$ cat config.mk
export PLATFORM = ihp-sg13g2
export DESIGN_NAME = alu_mdu
export DESIGN_NICKNAME = d
export VERILOG_FILES = /design/src/rtl/alu_pkg.sv /design/src/rtl/mdu_iter.sv /design/src/rtl/alu_mdu.sv
export SDC_FILE = /design/constraint.sdc
export NUM_CORES = 1
export LEC_CHECK = 0
export ABC_CLOCK_PERIOD_IN_PS = 3650
export BUFFER_PORTS_ARGS = -buffer_cell sg13g2_buf_2
export CAP_MARGIN = 30
export CORE_MARGIN = 25
export CORE_UTILIZATION = 25
export CTS_CLUSTER_DIAMETER = 60
export DETAILED_ROUTE_END_ITERATION = 10
export GPL_TIMING_DRIVEN = 0
export HOLD_SLACK_MARGIN = 0.03
export PLACE_DENSITY = 0.39
export SLEW_MARGIN = 20
export SYNTH_ARGS = -nofsm -noshare
export SYNTH_HDL_FRONTEND = slang
export SYNTH_SLANG_ARGS = --single-unit
$ cat constraint.sdc
create_clock -name clk -period 3.65 [get_ports clk]
set_input_delay 0.73 -clock clk [delete_from_list [all_inputs] [get_ports clk]]
set_output_delay 0.73 -clock clk [all_outputs]
set_load 0.02 [all_outputs]
$ cat src/rtl/alu_pkg.sv
// alu_pkg: opcode/function constants, MDU state encoding and flag bit indices
package alu_pkg;
    localparam logic [5:0] OP_RTYPE = 6'h00;
    localparam logic [5:0] OP_JAL   = 6'h03;
    localparam logic [5:0] OP_CALL  = 6'h04;
    localparam logic [5:0] OP_ADDI  = 6'h08;
    localparam logic [5:0] OP_SUBI  = 6'h0A;
    localparam logic [5:0] OP_ANDI  = 6'h0C;
    localparam logic [5:0] OP_ORI   = 6'h0D;
    localparam logic [5:0] OP_BEQZ  = 6'h10;
    localparam logic [5:0] OP_BNEZ  = 6'h11;
    localparam logic [5:0] OP_BRFL  = 6'h12;
    localparam logic [5:0] OP_JALR  = 6'h13;
    localparam logic [5:0] OP_LW    = 6'h23;
    localparam logic [5:0] OP_SW    = 6'h2B;
    localparam logic [5:0] FN_MULT  = 6'h18;
    localparam logic [5:0] FN_DIV   = 6'h1A;
    localparam logic [5:0] FN_ADD   = 6'h20;
    localparam logic [5:0] FN_SUB   = 6'h22;
    localparam logic [5:0] FN_AND   = 6'h24;
    localparam logic [5:0] FN_OR    = 6'h25;
    localparam logic [5:0] FN_NOT   = 6'h27;
    localparam logic [5:0] FN_CMP   = 6'h2A;
    typedef enum logic [1:0] {S_IDLE, S_MUL, S_DIV, S_DONE} mdu_state_t;
    localparam int F_OVF   = 3;
    localparam int F_ABOVE = 2;
    localparam int F_EQUAL = 1;
    localparam int F_ERROR = 0;
endpackage

$ cat src/rtl/mdu_iter.sv
// mdu_iter: iterative unsigned shift-add multiplier / restoring divider, one bit per cycle
module mdu_iter import alu_pkg::*; #(
    parameter int DATA_WIDTH = 32
) (
    input  logic                  clk,
    input  logic                  rst_n,
    input  logic                  start,
    input  logic                  is_div,
    input  logic [DATA_WIDTH-1:0] a,
    input  logic [DATA_WIDTH-1:0] b,
    output logic                  busy,
    output logic                  done,
    output logic [DATA_WIDTH-1:0] lo,
    output logic [DATA_WIDTH-1:0] hi,
    output logic                  ovf,
    output logic                  dz
);
    localparam int CW = $clog2(DATA_WIDTH);
    mdu_state_t state;
    logic [CW-1:0] cnt;
    logic [DATA_WIDTH-1:0] opd, whi, wlo, nhi, nlo;
    logic [DATA_WIDTH:0] sum, rsh;
    logic div_r, ge;
    // Working registers are separate so HI/LO only change on completion
    always_comb begin
        sum = {1'b0, whi} + (wlo[0] ? {1'b0, opd} : '0);
        rsh = {whi, wlo[DATA_WIDTH-1]};
        ge  = rsh >= {1'b0, opd};
        nhi = (state == S_DIV) ? (ge ? rsh[DATA_WIDTH-1:0] - opd : rsh[DATA_WIDTH-1:0]) : sum[DATA_WIDTH:1];
        nlo = (state == S_DIV) ? {wlo[DATA_WIDTH-2:0], ge} : {sum[0], wlo[DATA_WIDTH-1:1]};
    end
    assign ovf = !div_r && (hi != '0);
    assign dz  = div_r && (opd == '0);
    always_ff @(posedge clk) begin
        if (!rst_n) begin
            state <= S_IDLE;
            cnt   <= '0;
            opd   <= '0;
            whi   <= '0;
            wlo   <= '0;
            hi    <= '0;
            lo    <= '0;
            div_r <= 1'b0;
            busy  <= 1'b0;
            done  <= 1'b0;
        end else begin
            case (state)
                S_IDLE: if (start) begin
                    div_r <= is_div;
                    opd   <= is_div ? b : a;
                    wlo   <= is_div ? a : b;
                    whi   <= '0;
                    cnt   <= CW'(DATA_WIDTH - 1);
                    if (is_div && b == '0) begin
                        lo    <= '1;
                        hi    <= a;
                        state <= S_DONE;
                        done  <= 1'b1;
                    end else begin
                        state <= is_div ? S_DIV : S_MUL;
                        busy  <= 1'b1;
                    end
                end
                S_MUL, S_DIV: begin
                    whi <= nhi;
                    wlo <= nlo;
                    if (cnt == '0) begin
                        hi    <= nhi;
                        lo    <= nlo;
                        state <= S_DONE;
                        busy  <= 1'b0;
                        done  <= 1'b1;
                    end else
                        cnt <= cnt - 1'b1;
                end
                S_DONE: begin
                    state <= S_IDLE;
                    done  <= 1'b0;
                end
            endcase
        end
    end
endmodule

$ cat src/rtl/alu_mdu.sv
// alu_mdu: execute-stage ALU with flag register, branch evaluation and iterative MDU
module alu_mdu import alu_pkg::*; #(
    parameter int DATA_WIDTH     = 32,
    parameter int OPCODE_WIDTH   = 6,
    parameter int FUNCTION_WIDTH = 6,
    parameter int PC_WIDTH       = 32,
    parameter int FLAGS_WIDTH    = 4
) (
    input  logic                      clk,
    input  logic                      rst_n,
    input  logic                      en,
    input  logic [DATA_WIDTH-1:0]     alu_data_a_in,
    input  logic [DATA_WIDTH-1:0]     alu_data_b_in,
    input  logic [OPCODE_WIDTH-1:0]   alu_opcode_in,
    input  logic [FUNCTION_WIDTH-1:0] alu_function_in,
    input  logic [PC_WIDTH-1:0]       pc_in,
    output logic                      alu_branch_result_out,
    output logic [DATA_WIDTH-1:0]     alu_data_out,
    output logic [DATA_WIDTH-1:0]     hi_data_out,
    output logic                      alu_busy_out,
    output logic                      alu_done_out,
    output logic [FLAGS_WIDTH-1:0]    flags_out
);
    localparam int M = DATA_WIDTH - 1;
    logic [DATA_WIDTH-1:0] a, b, sum, dif, res, lo, link;
    logic [FLAGS_WIDTH-1:0] fl, mdu_fl;
    logic rtype, is_mul, is_div, idle, start, mdu_ovf, mdu_dz;
    assign a      = alu_data_a_in;
    assign b      = alu_data_b_in;
    assign sum    = a + b;
    assign dif    = a - b;
    assign link   = DATA_WIDTH'(pc_in);
    assign rtype  = alu_opcode_in == OP_RTYPE;
    assign is_mul = rtype && alu_function_in == FN_MULT;
    assign is_div = rtype && alu_function_in == FN_DIV;
    assign idle   = !alu_busy_out && !alu_done_out;
    assign start  = en && idle && (is_mul || is_div);
    always_comb begin
        res = '0;
        fl  = '0;
        if (rtype)
            case (alu_function_in)
                FN_ADD: begin
                    res = sum;
                    fl[F_OVF] = (a[M] == b[M]) && (sum[M] != a[M]);
                end
                FN_SUB: begin
                    res = dif;
                    fl[F_OVF] = (a[M] != b[M]) && (dif[M] != a[M]);
                end
                FN_CMP: begin
                    res = dif;
                    fl[F_EQUAL] = a == b;
                    fl[F_ABOVE] = $signed(a) > $signed(b);
                end
                FN_AND:  res = a & b;
                FN_OR:   res = a | b;
                FN_NOT:  res = ~b;
                FN_MULT, FN_DIV: res = '0;
                default: fl[F_ERROR] = 1'b1;
            endcase
        else
            case (alu_opcode_in)
                OP_ADDI, OP_LW, OP_SW:     res = sum;
                OP_SUBI:                   res = dif;
                OP_ANDI:                   res = a & b;
                OP_ORI:                    res = a | b;
                OP_JAL, OP_CALL, OP_JALR:  res = link;
                default:                   res = '0;
            endcase
    end
    always_comb begin
        mdu_fl = '0;
        mdu_fl[F_OVF]   = mdu_ovf;
        mdu_fl[F_ERROR] = mdu_dz;
    end
    always_ff @(posedge clk) begin
        if (!rst_n)
            flags_out <= '0;
        else if (alu_done_out)
            flags_out <= mdu_fl;
        else if (en && idle && !is_mul && !is_div)
            flags_out <= fl;
    end
    assign alu_branch_result_out = (alu_opcode_in == OP_BEQZ) ? (a == '0) :
                                   (alu_opcode_in == OP_BNEZ) ? (a != '0) :
                                   (alu_opcode_in == OP_BRFL) ? (flags_out == b[FLAGS_WIDTH-1:0]) : 1'b0;
    assign alu_data_out = alu_done_out ? lo : res;
    mdu_iter #(.DATA_WIDTH(DATA_WIDTH)) u_mdu (
        .clk    (clk),
        .rst_n  (rst_n),
        .start  (start),
        .is_div (is_div),
        .a      (a),
        .b      (b),
        .busy   (alu_busy_out),
        .done   (alu_done_out),
        .lo     (lo),
        .hi     (hi_data_out),
        .ovf    (mdu_ovf),
        .dz     (mdu_dz)
    );
endmodule

# [Word level (Yosys, flattened, before mapping)]
# Index checks and enable logic that the tools add are counted.
[totals] latch_bits=0 ram_bits=0 register_bits=174 elab_cells=145 rom_bits=0 output_inout_bits=71 input_bits=111 memories=0
[op_classes] n_eq_ne=34 n_lt_le_gt_ge=2 shifts=0 mux=47 n_div=0 bitwise_logic=4 n_mul=0 reduce_logical=41 n_addsub=5
[ops] op="$mux 32" n=16
[ops] op="$pmux 32 s5" n=2
[ops] op="$pmux 32 s2" n=4
[ops] op="$logic_not 32->1" n=3
[ops] op="$reduce_bool 32->1" n=2
[ops] op="$sub 32x32->32" n=2
[ops] op="$eq 6x6->1 const B" n=8
[ops] op="$eq 6x5->1 const B" n=6
[ops] op="$add 32x33->33" n=1
[ops] op="$ge 33x32->1" n=1
[ops] op="$add 32x32->32" n=1
[ops] op="$and 32x32->32" n=1
[ops] op="$eq 32x32->1" n=1
[ops] op="$gt 32x32->1" n=1
[ops] op="$not 32->32" n=1
[ops] op="$or 32x32->32" n=1
[ops] op="$eq 6x4->1 const B" n=4
[ops] op="$logic_and 1x1->1" n=12
[ops] op="$mux 4" n=3
[ops] op="$mux 1" n=10
[ops] op="$mux 2" n=5
[ops] op="$mux 5" n=2
[ops] op="$pmux 5 s2" n=1
[ops] op="$reduce_and 4->1" n=2
[ops] op="other kinds (25)" n=43

# [Longest topological paths before layout]
# Gate-level depths: netlist of run 1.
[logic_depth] ltp_word=7 mapped_depth=24 depth_no_buf=16

# [Modules after synthesis]
# A second synthesis of run 1 with hierarchy kept.
[unflattened] cells_unflattened=3077 area_unflattened_um2=36864.4
[by_module_without_submodules] module="mdu_iter" cells_each=2043 seq_area_each_um2=8328.1 area_each_um2=26461.7 instances=1
[by_module_without_submodules] module="alu_mdu" cells_each=1034 seq_area_each_um2=196.0 area_each_um2=10402.7 instances=1

# [Worst setup path after synthesis of run 1]
# Ideal clock, no wire load.
[synth_path] kind="input -> output" from="input port alu_data_b_in[0]" to="output port alu_data_out[31]" path_stages=20 required_time_ns=2.920 setup_slack_ns=-0.040 n_path_buf=4 arrival_ns=2.960 cell_sequence="buf_2 nor2b_1 a21o_1 nand3b_1 nand4_1 a221oi_1 or3_1 buf_2 a21oi_1 a221oi_1 nor2_1 o21ai_1 and2_1 buf_2 a21oi_1 a22oi_1 buf_2 xnor2_1 a21oi_1 a22oi_1"
[synth_via] elab_chain_len=4 word_cells_on_any_way=6 classes_between="add/sub (2); mux (4)"
[synth_lines] element="from (decl)" line="alu_mdu.sv:13" text="input logic [DATA_WIDTH-1:0] alu_data_b_in,"
[synth_lines] element="$sub 32x32->32 / $add 32x32->32 (equally long branches)" line="alu_mdu.sv:31, alu_mdu.sv:30"
[synth_lines] element="$pmux 32 s5 (on tied branches)" line="alu_mdu.sv:63, alu_mdu.sv:42"
[synth_lines] element="$mux 32 *" line="alu_mdu.sv:41" text="if (rtype)"
[synth_lines] element="$mux 32 *" line="alu_mdu.sv:88" text="assign alu_data_out = alu_done_out ? lo : res;"
[synth_lines] element="to (decl)" line="alu_mdu.sv:18" text="output logic [DATA_WIDTH-1:0] alu_data_out,"
# Mark *: on every way between the ends. The rest lies on a longest branch, timed or not.

# [Worst setup path in the final report of run 1]
[layout_path] from="input port alu_data_b_in[1]" to="output port alu_data_out[31]"
# The elaborated chain is that of the path after synthesis.

==> impl_results.md, run 1 <==
* Clock Sinks at approximately 170
* Max-fanout violation count at 1
* Die Y at approximately 420 um
* Max VDD drop at approximately 7000 uV
* Slew Limit Fails at 0
* Final Routed Wirelength at 164 mm
* Tap Count at 0
* Final min period at between 4 and 5 ns
* Total CTS buffers at 49
* Max FO, Critical Path at 4
* Worst stage delay on the critical path at approximately 0.20 ns
* RD Place Congestion at roughly 0.58
* Nets at around 3700
* Die width at around 420 um
* Yosys top cell by area: dfrbpq_1
* Least-Margin Pin Slew at 0.507 ns
* Final HPWL DP at around 140 mm
* Total track usage at 0.118
* Crit path arrival time at about 3.5 ns
* DR iter-0 viols at roughly 2100
* Worst-path cell chain: buf_16 > buf_16 > buf_16 > and3_1 > a221oi_1 > buf_1 > o21ai_1 > a21oi_2 > buf_8 > o21ai_1 > a221oi_1 > buf_2 > o21ai_1 > a22oi_1 > o21ai_1 > buf_2 > nand3b_1 > and3_2 > a21o_1 > o21ai_1 > buf_2 > mux2_1 > a22oi_1 > buf_2
* Leak at roughly 5.9 uW
* Vias in the first global route at around 24000
* Later-pin clock latency in the skew report at around 0.32 ns
* First-pass GRT wire length at 222 mm
* WS Path Type: input pin to primary output
* Wl on Metal2 at 75.4 mm
* Hold_buf cts at 0
* PortBufs at 120
* Routed WL per cell at ~45 um
* Relative slew margins at 0.798
* P per Cell Area at 248 mW/mm2
* Final clock skew at roughly 0.013 ns
* Syn-to-layout area delta at 25.9%
* Share of cells above drive strength 1 at 0.123
* Die footprint at around 0.18 mm2
* IO Count at around 180
* Placed cell count at 3474
* Final setup TNS at -5.76 ns
* Most common cell after layout, fill and taps aside: buf_1
* Initial antenna violation count at 2
* Critical path's top delay family: compound AO/OA/AOI/OAI gates
* WL Metal3 at ~74 mm
* Setup violators final at 18
* Initial Utilization at 0.253
* Clk buf depth at 3
* Remaining design rule violation count at 0
* Fin crit share at 1.17
* Top-area cell type share of the netlist area at 0.249
* Setup crit end kind: primary output
* Routed via count at around 25000
* Row cnt at 97
* Yosys cell types at 36
* Syn Inst Count at 2934
* Ranking of synthesized cells by area: dfrbpq_1 (25%), a21oi_1 (11%), o21ai_1 (9.1%)
* Antenna-violating nets left at 0
* Sequential area share after synthesis at 0.249
* Final worst slack at -0.615 ns
* Buf/Inv on CP at 9
* Synthesized area at 0.0342 mm2
* Max-Cap Viols at 0
* Fmax achieved at 0.234 GHz
* Metal4 wire length at ~13 mm
* Antenna diodes at 0
* Fill cells at roughly 9500
* Placeable Area at roughly 0.14 mm2
* Outcome: complete, but fails checks
* CTS root buffer: buf_16
* CP Data Required Time at 2.92 ns
* Mapped Avg Cell Area at between 10 and 15 um2
* Failing checks: fanout limit, setup timing
* HP Class: flop to flop
* Pin count of the biggest net entering global routing at 17
* Clk pin slew, worst setup/hold paths at 0.02 ns
* Fin. Hold Viols at 0
* Register area at 0.00853 mm2
* Multi-input gate area at 0.0222 mm2
* CTS tree: built
* Most frequent cells in the layout: buf_1 (540), a21oi_1 (381), o21ai_1 (342), nand2_1 (296), nor2_1 (261)
* Worst path most repeated cell: o21ai_1
* Seq cells post-synth at 174
* First-pass iteration count of the detailed router at 5
* Layout Cells excl Fill at roughly 3600
* CTS H-tree lvls at 5
* Warnings from Yosys at 1
* Startpoint types: input pin
* Vias per inst at 6.89
* RSZ-0062 raised after global routing: yes
* Global route overflow at 0
* Slowest cell on crit path: a22oi_1
## metrics by stage
stage | hold slack [ns] | total power, uW | cell area [um2] | util | worst slack (ns)
5_1_grt | 0.327 | 11200 | 43000 | 0.318 | -0.787
4_1_cts | 0.309 | 10400 | 42300 | 0.313 | -0.568
2_1_floorplan | 0.284 | 5670 | 35400 | - | 0.0130
3_5_place_dp | 0.303 | 7390 | 38300 | 0.283 | -1.34
3_3_place_gp | 0.299 | 7150 | 36500 | 0.270 | -1.24
6_report | 0.304 | 10700 | 43000 | 0.318 | -0.615
## what timing repair did
item,4_1_cts,5_1_grt
setup buffers,107,47
hold endpoints to repair,0,0
resized for setup,208,117
endpoints found under the setup margin,99,81
pin swaps,62,80
## registers in the layout (all words and copies together), names as in the netlist
name,count
u_mdu.wlo,32
u_mdu.lo,32
u_mdu.busy,1
u_mdu.state,2
u_mdu.div_r,1
u_mdu.cnt,5
u_mdu.hi,32
flags_out,4
u_mdu.whi,32
u_mdu.opd,32
u_mdu.done,1
## final timing paths
check                                       from          endpoint  slack (ns)  depth (start not counted)
worst min register to register       u_mdu.div_r       u_mdu.div_r        0.30                          2
worst min-delay path                 u_mdu.div_r       u_mdu.div_r        0.30                          2
worst max register to register      u_mdu.wlo[0]       u_mdu.hi[0]        0.22                         20
worst max-delay path            alu_data_b_in[1]  alu_data_out[31]       -0.61                         24
## Yosys cell counts (all sizes together)
master,instances
nor2,272
nor4,76
or4,4
a21o,56
and4,5
a221oi,110
dfrbpq,174
or2,22
xnor2,123
nand3b,10
a21oi,412
inv,142
nor3,76
nand3,77
xor2,58
buf,379
nand4,24
and2,32
nand2,299
mux2,20
and3,15
tiehi,1
nor2b,50
nand2b,57
or3,8
a22oi,90
o21ai,342
## worst register-to-register path, delay by kind of cell, from the launching register on
kind / cells / stage delay [ns]
buffers and inverters: 15 / 2.52
AND/OR/NAND/NOR: 2 / 0.14
XOR/XNOR: 1 / 0.08
flip-flops: 1 / 0.16
AO/OA/AOI/OAI: 2 / 0.37
## power by group
group	total [uW]	switching [uW]	internal, uW
logic	4810	3030	1780
clock network	2820	861	1960
registers	3060	116	2940
total	10700	4000	6680
## layer usage
layer	part of all wire	global-route usage	vias up
Metal3	0.45	0.193	1406
Metal2	0.46	0.274	12077
Metal5	0.0042	0.000383	-
Metal1	-	-	11520
Metal4	0.082	0.0124	48
## kinds of logic (layout without fill, tap and decap cells)
kind of cell,after synthesis,count (layout),share of synthesized area
and+or+nand+nor,1027,1027,0.253
other,1,174,0.000212
muxes,20,20,0.0106
AOI/OAI and AO/OA,1010,1010,0.297
buffers and inverters,521,1051,0.113
xor gates and xnor gates,181,181,0.0769
DFF,174,174,0.249
## final cells by class
class                      instances  share of cell area
multi-input combinational       2238               0.515
inverter                         142              0.0185
clock buffer                      49              0.0516
buffer                           368              0.0757
sequential                       174               0.198
tie                              174              0.0293
timing repair buffer             478               0.110
clock inverter                    14             0.00177
Note: power is estimated with default switching activity, not from simulation.
==> run 2: changes to the inputs <==
BUFFER_PORTS_ARGS = default   (was -buffer_cell sg13g2_buf_2)
CORE_UTILIZATION = 55   (was 25)
DONT_BUFFER_PORTS = 1   (was default)
PLACE_DENSITY = 0.72   (was 0.39)
==> run 2 against run 1 <==
Net effect: the run still ends with fanout limit, setup timing unresolved; clock skew rose by 0.011 ns; sequential power about the same; global-route usage grew 7.2 points; core utilization up 36 points; first-iteration DRC count grew 79%; critical path depth down 2; flip-flop and latch count unchanged; worst hold slack gained 0.017 ns; count of clock-buffer cells in the layout unchanged; cell count is 1.2% lower; final area decreased by 3.7%; critical path type unchanged; critical endpoint is now alu_data_out[30].
==> impl_results.md, run 2 (synthesis results as in run 1) <==
* Final setup TNS at -6.52 ns (-0.765 ns)
* Outcome: complete, but fails checks
* CP Data Required Time at 2.92 ns (about the same)
* HP Class: flop to flop
* PortBufs at 0 (-100%)
* RD Place Congestion at 0.623 (+7.1%)
* Startpoint types: input pin
* Fmax achieved at 0.235 GHz (about the same)
* WS Path Type: input pin to primary output
* Final min period at 4.26 ns (-0.00273 ns)
* CTS tree: built
* Total track usage at 0.189 (+0.0715)
* Reg2reg path depth at 19 (-5.0%)
* Max-fanout violation count at 1 (unchanged)
* Die Y at 299 um (-29%)
* Least-Margin Pin Slew at 0.662 ns (+0.155 ns)
* Max VDD drop at 8780 uV (+26%)
* Antenna diodes at 0 (unchanged)
* Failing checks: fanout limit, setup timing
* Most common cell after layout, fill and taps aside: buf_1
* Vias per inst at 7.40 (+7.5%)
* Fin crit share at 1.17 (about the same)
* Final clock skew at 0.0242 ns (+0.0110 ns)
* Remaining design rule violation count at 0 (unchanged)
* Global route overflow at 0 (unchanged)
* RSZ-0062 raised after global routing: yes
* Max-Cap Viols at 0 (unchanged)
* Placeable Area at 0.0611 mm2 (-55%)
* Clk pin slew, worst setup/hold paths at 0.03 ns (about the same)
* Nets at 3694 (-1.1%)
* Later-pin clock latency in the skew report at 0.40 ns (+0.08 ns)
* Antenna-violating nets left at 0 (unchanged)
* Total CTS buffers at 49 (unchanged)
* Slew Limit Fails at 0 (unchanged)
* Worst stage delay on the critical path at 0.30 ns (+0.10 ns)
* IO Count at 182 (unchanged)
* Initial antenna violation count at 0 (-2)
* Worst-path cell chain: buf_16 > buf_16 > buf_16 > and3_1 > a221oi_1 > buf_2 > o21ai_1 > buf_2 > a21oi_2 > o21ai_1 > a221oi_1 > o21ai_1 > a22oi_1 > o21ai_1 > buf_2 > o21ai_1 > and3_2 > a21o_1 > o21ai_1 > xor2_1 > a221oi_1 > a21oi_2
* Setup crit end kind: primary output
* First-pass iteration count of the detailed router at 5 (unchanged)
* First-pass GRT wire length at 188 mm (-15%)
* Clock Sinks at 174 (unchanged)
* P per Cell Area at 231 mW/mm2 (-7.2%)
* Fill cells at 3253 (-66%)
* DR iter-0 viols at 3821 (+79%)
* Tap Count at 0 (unchanged)
* Most frequent cells in the layout: buf_1 (638), a21oi_1 (363), o21ai_1 (342), nand2_1 (292), nor2_1 (261)
* Fin. Hold Viols at 0 (unchanged)
* Die footprint at 0.0896 mm2 (-49%)
* Setup violators final at 21 (+3)
* Relative slew margins at 0.736 (-0.0618)
* Row cnt at 65 (-33%)
* Register area at 0.00852 mm2 (about the same)
* Buf/Inv on CP at 6 (-3)
* Leak at 1.44 uW (-76%)
* Clk buf depth at 3 (unchanged)
* Final Routed Wirelength at 134 mm (-18%)
* Die width at 299 um (-29%)
* Multi-input gate area at 0.0223 mm2 (+0.53%)
* Worst Setup SP: alu_data_b_in[1]
* Final worst slack at -0.612 ns (+0.00273 ns)
* Crit path arrival time at 3.53 ns (about the same)
* Critical Path End: alu_data_out[30]
* Final HPWL DP at 107 mm (-22%)
* CTS root buffer: buf_8
* Pre-CTS WS at -1.01 ns (+0.330 ns)
* R2r setup slk at 0.02 ns (-0.20 ns)
* CTS H-tree lvls at 5 (unchanged)
* Max FO, Critical Path at 5 (+1)
* R2r endpoint: u_mdu.whi[6]
* Routed WL per cell at 37.3 um (-17%)
* Crit. path cell count at 22 (-8.3%)
* Share of cells above drive strength 1 at 0.0904 (-0.0325)
* Worst path most repeated cell: o21ai_1
* Critical path's top delay family: compound AO/OA/AOI/OAI gates
* Routed via count at 26609 (+6.2%)
* Reg2reg start: u_mdu.wlo[0]
* Pin count of the biggest net entering global routing at 17 (unchanged)
* Initial Utilization at 0.559 (+0.307)
* Vias in the first global route at 23659 (-0.55%)
* Syn-to-layout area delta at 21.3%
* Slowest cell on crit path: a221oi_1
run 2: stage by stage:
stage          total power [uW]  hold WS (ns)  area, um2  utilization  instances
5_1_grt                    9880         0.335      41400        0.678       3595
2_1_floorplan              5670         0.284      35400            -       3107
6_report                   9560         0.321      41400        0.678       3595
3_3_place_gp               6640         0.301      35400        0.580       3107
3_5_place_dp               6940         0.299      37200        0.609       3353
4_1_cts                    9100         0.317      40800        0.669       3584
run 2: worst min path at each step:
stage                           start           to  slack (ns)  depth (start not counted)
after floorplan           u_mdu.div_r  u_mdu.div_r        0.28                          2
after global placement    u_mdu.lo[4]  u_mdu.lo[4]        0.30                          2
after detailed placement  u_mdu.lo[4]  u_mdu.lo[4]        0.30                          2
after CTS                 u_mdu.lo[1]  u_mdu.lo[1]        0.32                          2
after global routing      u_mdu.div_r  u_mdu.div_r        0.34                          2
final                     u_mdu.lo[1]  u_mdu.lo[1]        0.32                          2
run 2: worst min-delay path: stages (launching register included):
cell	delay [ns]
dfrbpq_1	0.17
inv_1	0.05
a221oi_1	0.07
run 2: area by class of cell:
class                           count  share of cell area
Multi-Input combinational cell   2238               0.538
Sequential cell                   174               0.206
Timing Repair Buffer              433              0.0904
Buffer                            371              0.0784
Clock buffer                       49              0.0363
Tie cell                          174              0.0305
Inverter                          142              0.0192
Clock inverter                     14             0.00184
run 2: metal layers:
metal	global-route usage	vias up	wire [um]
Metal3	0.276	2878	53800
Metal4	0.0735	280	27700
Metal2	0.430	12013	50800
Metal5	0.00111	-	1840
Metal1	-	11438	-
run 2: report_power, final:
part / internal [uW] / switching (uW)
clock: 1320 / 673
sequential: 2940 / 109
combinational: 1670 / 2840
run 2: timing repair:
| item | 4_1_cts | 5_1_grt |
|---|---|---|
| hold buffers | 0 | 0 |
| setup buffers | 197 | 95 |
| gates resized for setup | 171 | 122 |
| setup endpoints to repair | 67 | 91 |
| pin swaps | 76 | 103 |
==> run 3: changes to the inputs <==
GPL_TIMING_DRIVEN = default   (was 0)
==> run 3 against run 2 <==
Net effect: the run still ends with fanout limit, setup timing unresolved; flip-flop and latch count stayed put; first-iteration DRC count fell by 37%; critical path type unchanged; non-clock buffer count fell by 372; worst hold slack worse by 0.012 ns; core utilization decreased by 6.1 points; largest cell class unchanged.
==> impl_results.md, run 3 (synthesis results as in run 1) <==
* Max-fanout violation count at 1 (unchanged)
* Clk buf depth at 3 (unchanged)
* HP Class: flop to flop
* P per Cell Area at 234 mW/mm2 (+1.6%)
* Clk pin slew, worst setup/hold paths at 0.03 ns (about the same)
* R2r setup slk at 0.29 ns (+0.27 ns)
* Vias per inst at 7.21 (-2.6%)
* PortBufs at 0 (unchanged)
* Clock Sinks at 174 (unchanged)
* RSZ-0062 raised after global routing: yes
* RD Place Congestion at 0.602 (-3.4%)
* Fin util at 0.617 (-0.0609)
* Slew Limit Fails at 0 (unchanged)
* Initial antenna violation count at 0 (unchanged)
* Die Y at 299 um (unchanged)
* Placeable Area at 0.0611 mm2 (unchanged)
* Least-Margin Pin Slew at 0.971 ns (+0.310 ns)
* Total CTS buffers at 49 (unchanged)
* Final setup TNS at -1.81 ns (+4.71 ns)
* Fin crit share at 1.06 (-0.108)
* Global route overflow at 0 (unchanged)
* IO Count at 182 (unchanged)
* Final Routed Wirelength at 108 mm (-20%)
* Final clock skew at 0.0158 ns (-0.00840 ns)
* Startpoint types: input pin
* Initial Utilization at 0.559 (unchanged)
* Fin. Hold Viols at 0 (unchanged)
* Setup violators final at 14 (-33%)
* Pin count of the biggest net entering global routing at 91 (+74)
* Remaining design rule violation count at 0 (unchanged)
* Die width at 299 um (unchanged)
* Fmax achieved at 0.258 GHz (+10%)
* Routed WL per cell at 33.4 um (-10%)
* Failing checks: fanout limit, setup timing
* Vias in the first global route at 21030 (-11%)
* Crit path arrival time at 3.14 ns (-0.39 ns)
* Tap Count at 0 (unchanged)
* Antenna-violating nets left at 0 (unchanged)
* Later-pin clock latency in the skew report at 0.39 ns (about the same)
* Max VDD drop at 9480 uV (+7.9%)
* Max FO, Critical Path at 10 (+5)
* Nets at 3322 (-10%)
* CTS root buffer: buf_8
* Die footprint at 0.0896 mm2 (unchanged)
* Hold_buf cts at 0 (unchanged)
* Relative slew margins at 0.613 (-0.123)
* Final min period at 3.87 ns (-0.393 ns)
* CP Data Required Time at 2.92 ns (about the same)
* Setup crit end kind: primary output
* Final worst slack at -0.219 ns (+0.393 ns)
* WS Path Type: input pin to primary output
* Row cnt at 65 (unchanged)
* Max-Cap Viols at 0 (unchanged)
* DR iter-0 viols at 2391 (-37%)
* Total track usage at 0.154 (-0.0356)
* Share of cells above drive strength 1 at 0.0490 (-0.0414)
* First-pass iteration count of the detailed router at 5 (unchanged)
* First-pass GRT wire length at 158 mm (-16%)
* CTS H-tree lvls at 5 (unchanged)
* Leak at 1.62 uW (+12%)
* Most common cell after layout, fill and taps aside: a21oi_1
* Syn-to-layout area delta at 10.4%
* Most frequent cells in the layout: a21oi_1 (389), buf_1 (366), o21ai_1 (342), nand2_1 (296), nor2_1 (264)
* Final HPWL DP at 86.5 mm (-19%)
* Routed via count at 23299 (-12%)
* Outcome: complete, but fails checks
* CTS tree: built
==> run 3: cell types whose count changed in the layout (fill, tap and decap cells not counted), sizes merged <==
cell       before  now
antennanp       0    8
buf           853  481
==> run 3: final timing paths <==
| check | startpoint | endpoint | depth (start not counted) |
|---|---|---|---|
| setup / recovery | alu_data_b_in[0] | alu_data_out[27] | 18 |
| hold / removal | u_mdu.div_r | u_mdu.div_r | 2 |
| setup reg to reg | u_mdu.wlo[0] | u_mdu.whi[29] | 18 |
| hold reg to reg | u_mdu.div_r | u_mdu.div_r | 2 |
==> run 3: area by class of cell <==
class | instances | area, um2
sequential | 174 | 8520
inverter | 142 | 773
clock inverter | 14 | 76.2
clock buffer | 49 | 1500
multi-input combinational | 2238 | 21900
tie | 174 | 1260
timing repair buffer | 432 | 3590
fill | 3463 | 23400
antenna | 8 | 43.5
==> run 3: power by group <==
| group | total [uW] | internal (uW) | switching, uW |
|---|---|---|---|
| Combinational | 3680 | 1420 | 2260 |
| Sequential | 3150 | 2940 | 205 |
| Clock | 2020 | 1310 | 699 |
| Total | 8840 | 5680 | 3160 |
==> run 3: metrics by stage <==
step / setup slack, ns / cells / instance area, um2 / hold slack [ns] / total power, uW
3_5_place_dp: -0.204 / 3114 / 35600 / 0.298 / 6680
3_3_place_gp: -0.121 / 3114 / 35600 / 0.293 / 6570
6_report: -0.219 / 3231 / 37700 / 0.309 / 8840
4_1_cts: -0.0877 / 3214 / 37500 / 0.305 / 8710
2_1_floorplan: 0.0130 / 3107 / 35400 / 0.284 / 5670
5_1_grt: -0.305 / 3223 / 37700 / 0.326 / 9250
==> run 3: worst max-delay path: stages <==
cell and delay [ns]:
nor2b_2 0.08, a21o_1 0.13, nand3b_1 0.06, nand4_1 0.18, a221oi_1 0.20, or3_1 0.17, a21oi_2 0.11, a221oi_1 0.27
nor2_2 0.08, o21ai_1 0.12, buf_1 0.10, nand3_1 0.12, a221oi_1 0.15, a21oi_1 0.08, nand3b_1 0.12, a21o_1 0.13
a22oi_1 0.17, buf_8 0.13
==> run 3: what timing repair did <==
action	CTS	global route
gates resized for setup	11	33
setup buffers	38	19
pin swaps	17	27
endpoints found under the setup margin	12	57
==> run 3: per-layer routing <==
layer,wire length [um],GRT usage,up-vias
Metal5,327,0,-
Metal4,14700,0.0284,47
Metal3,45700,0.231,1867
Metal1,-,-,10664
Metal2,47200,0.373,10721
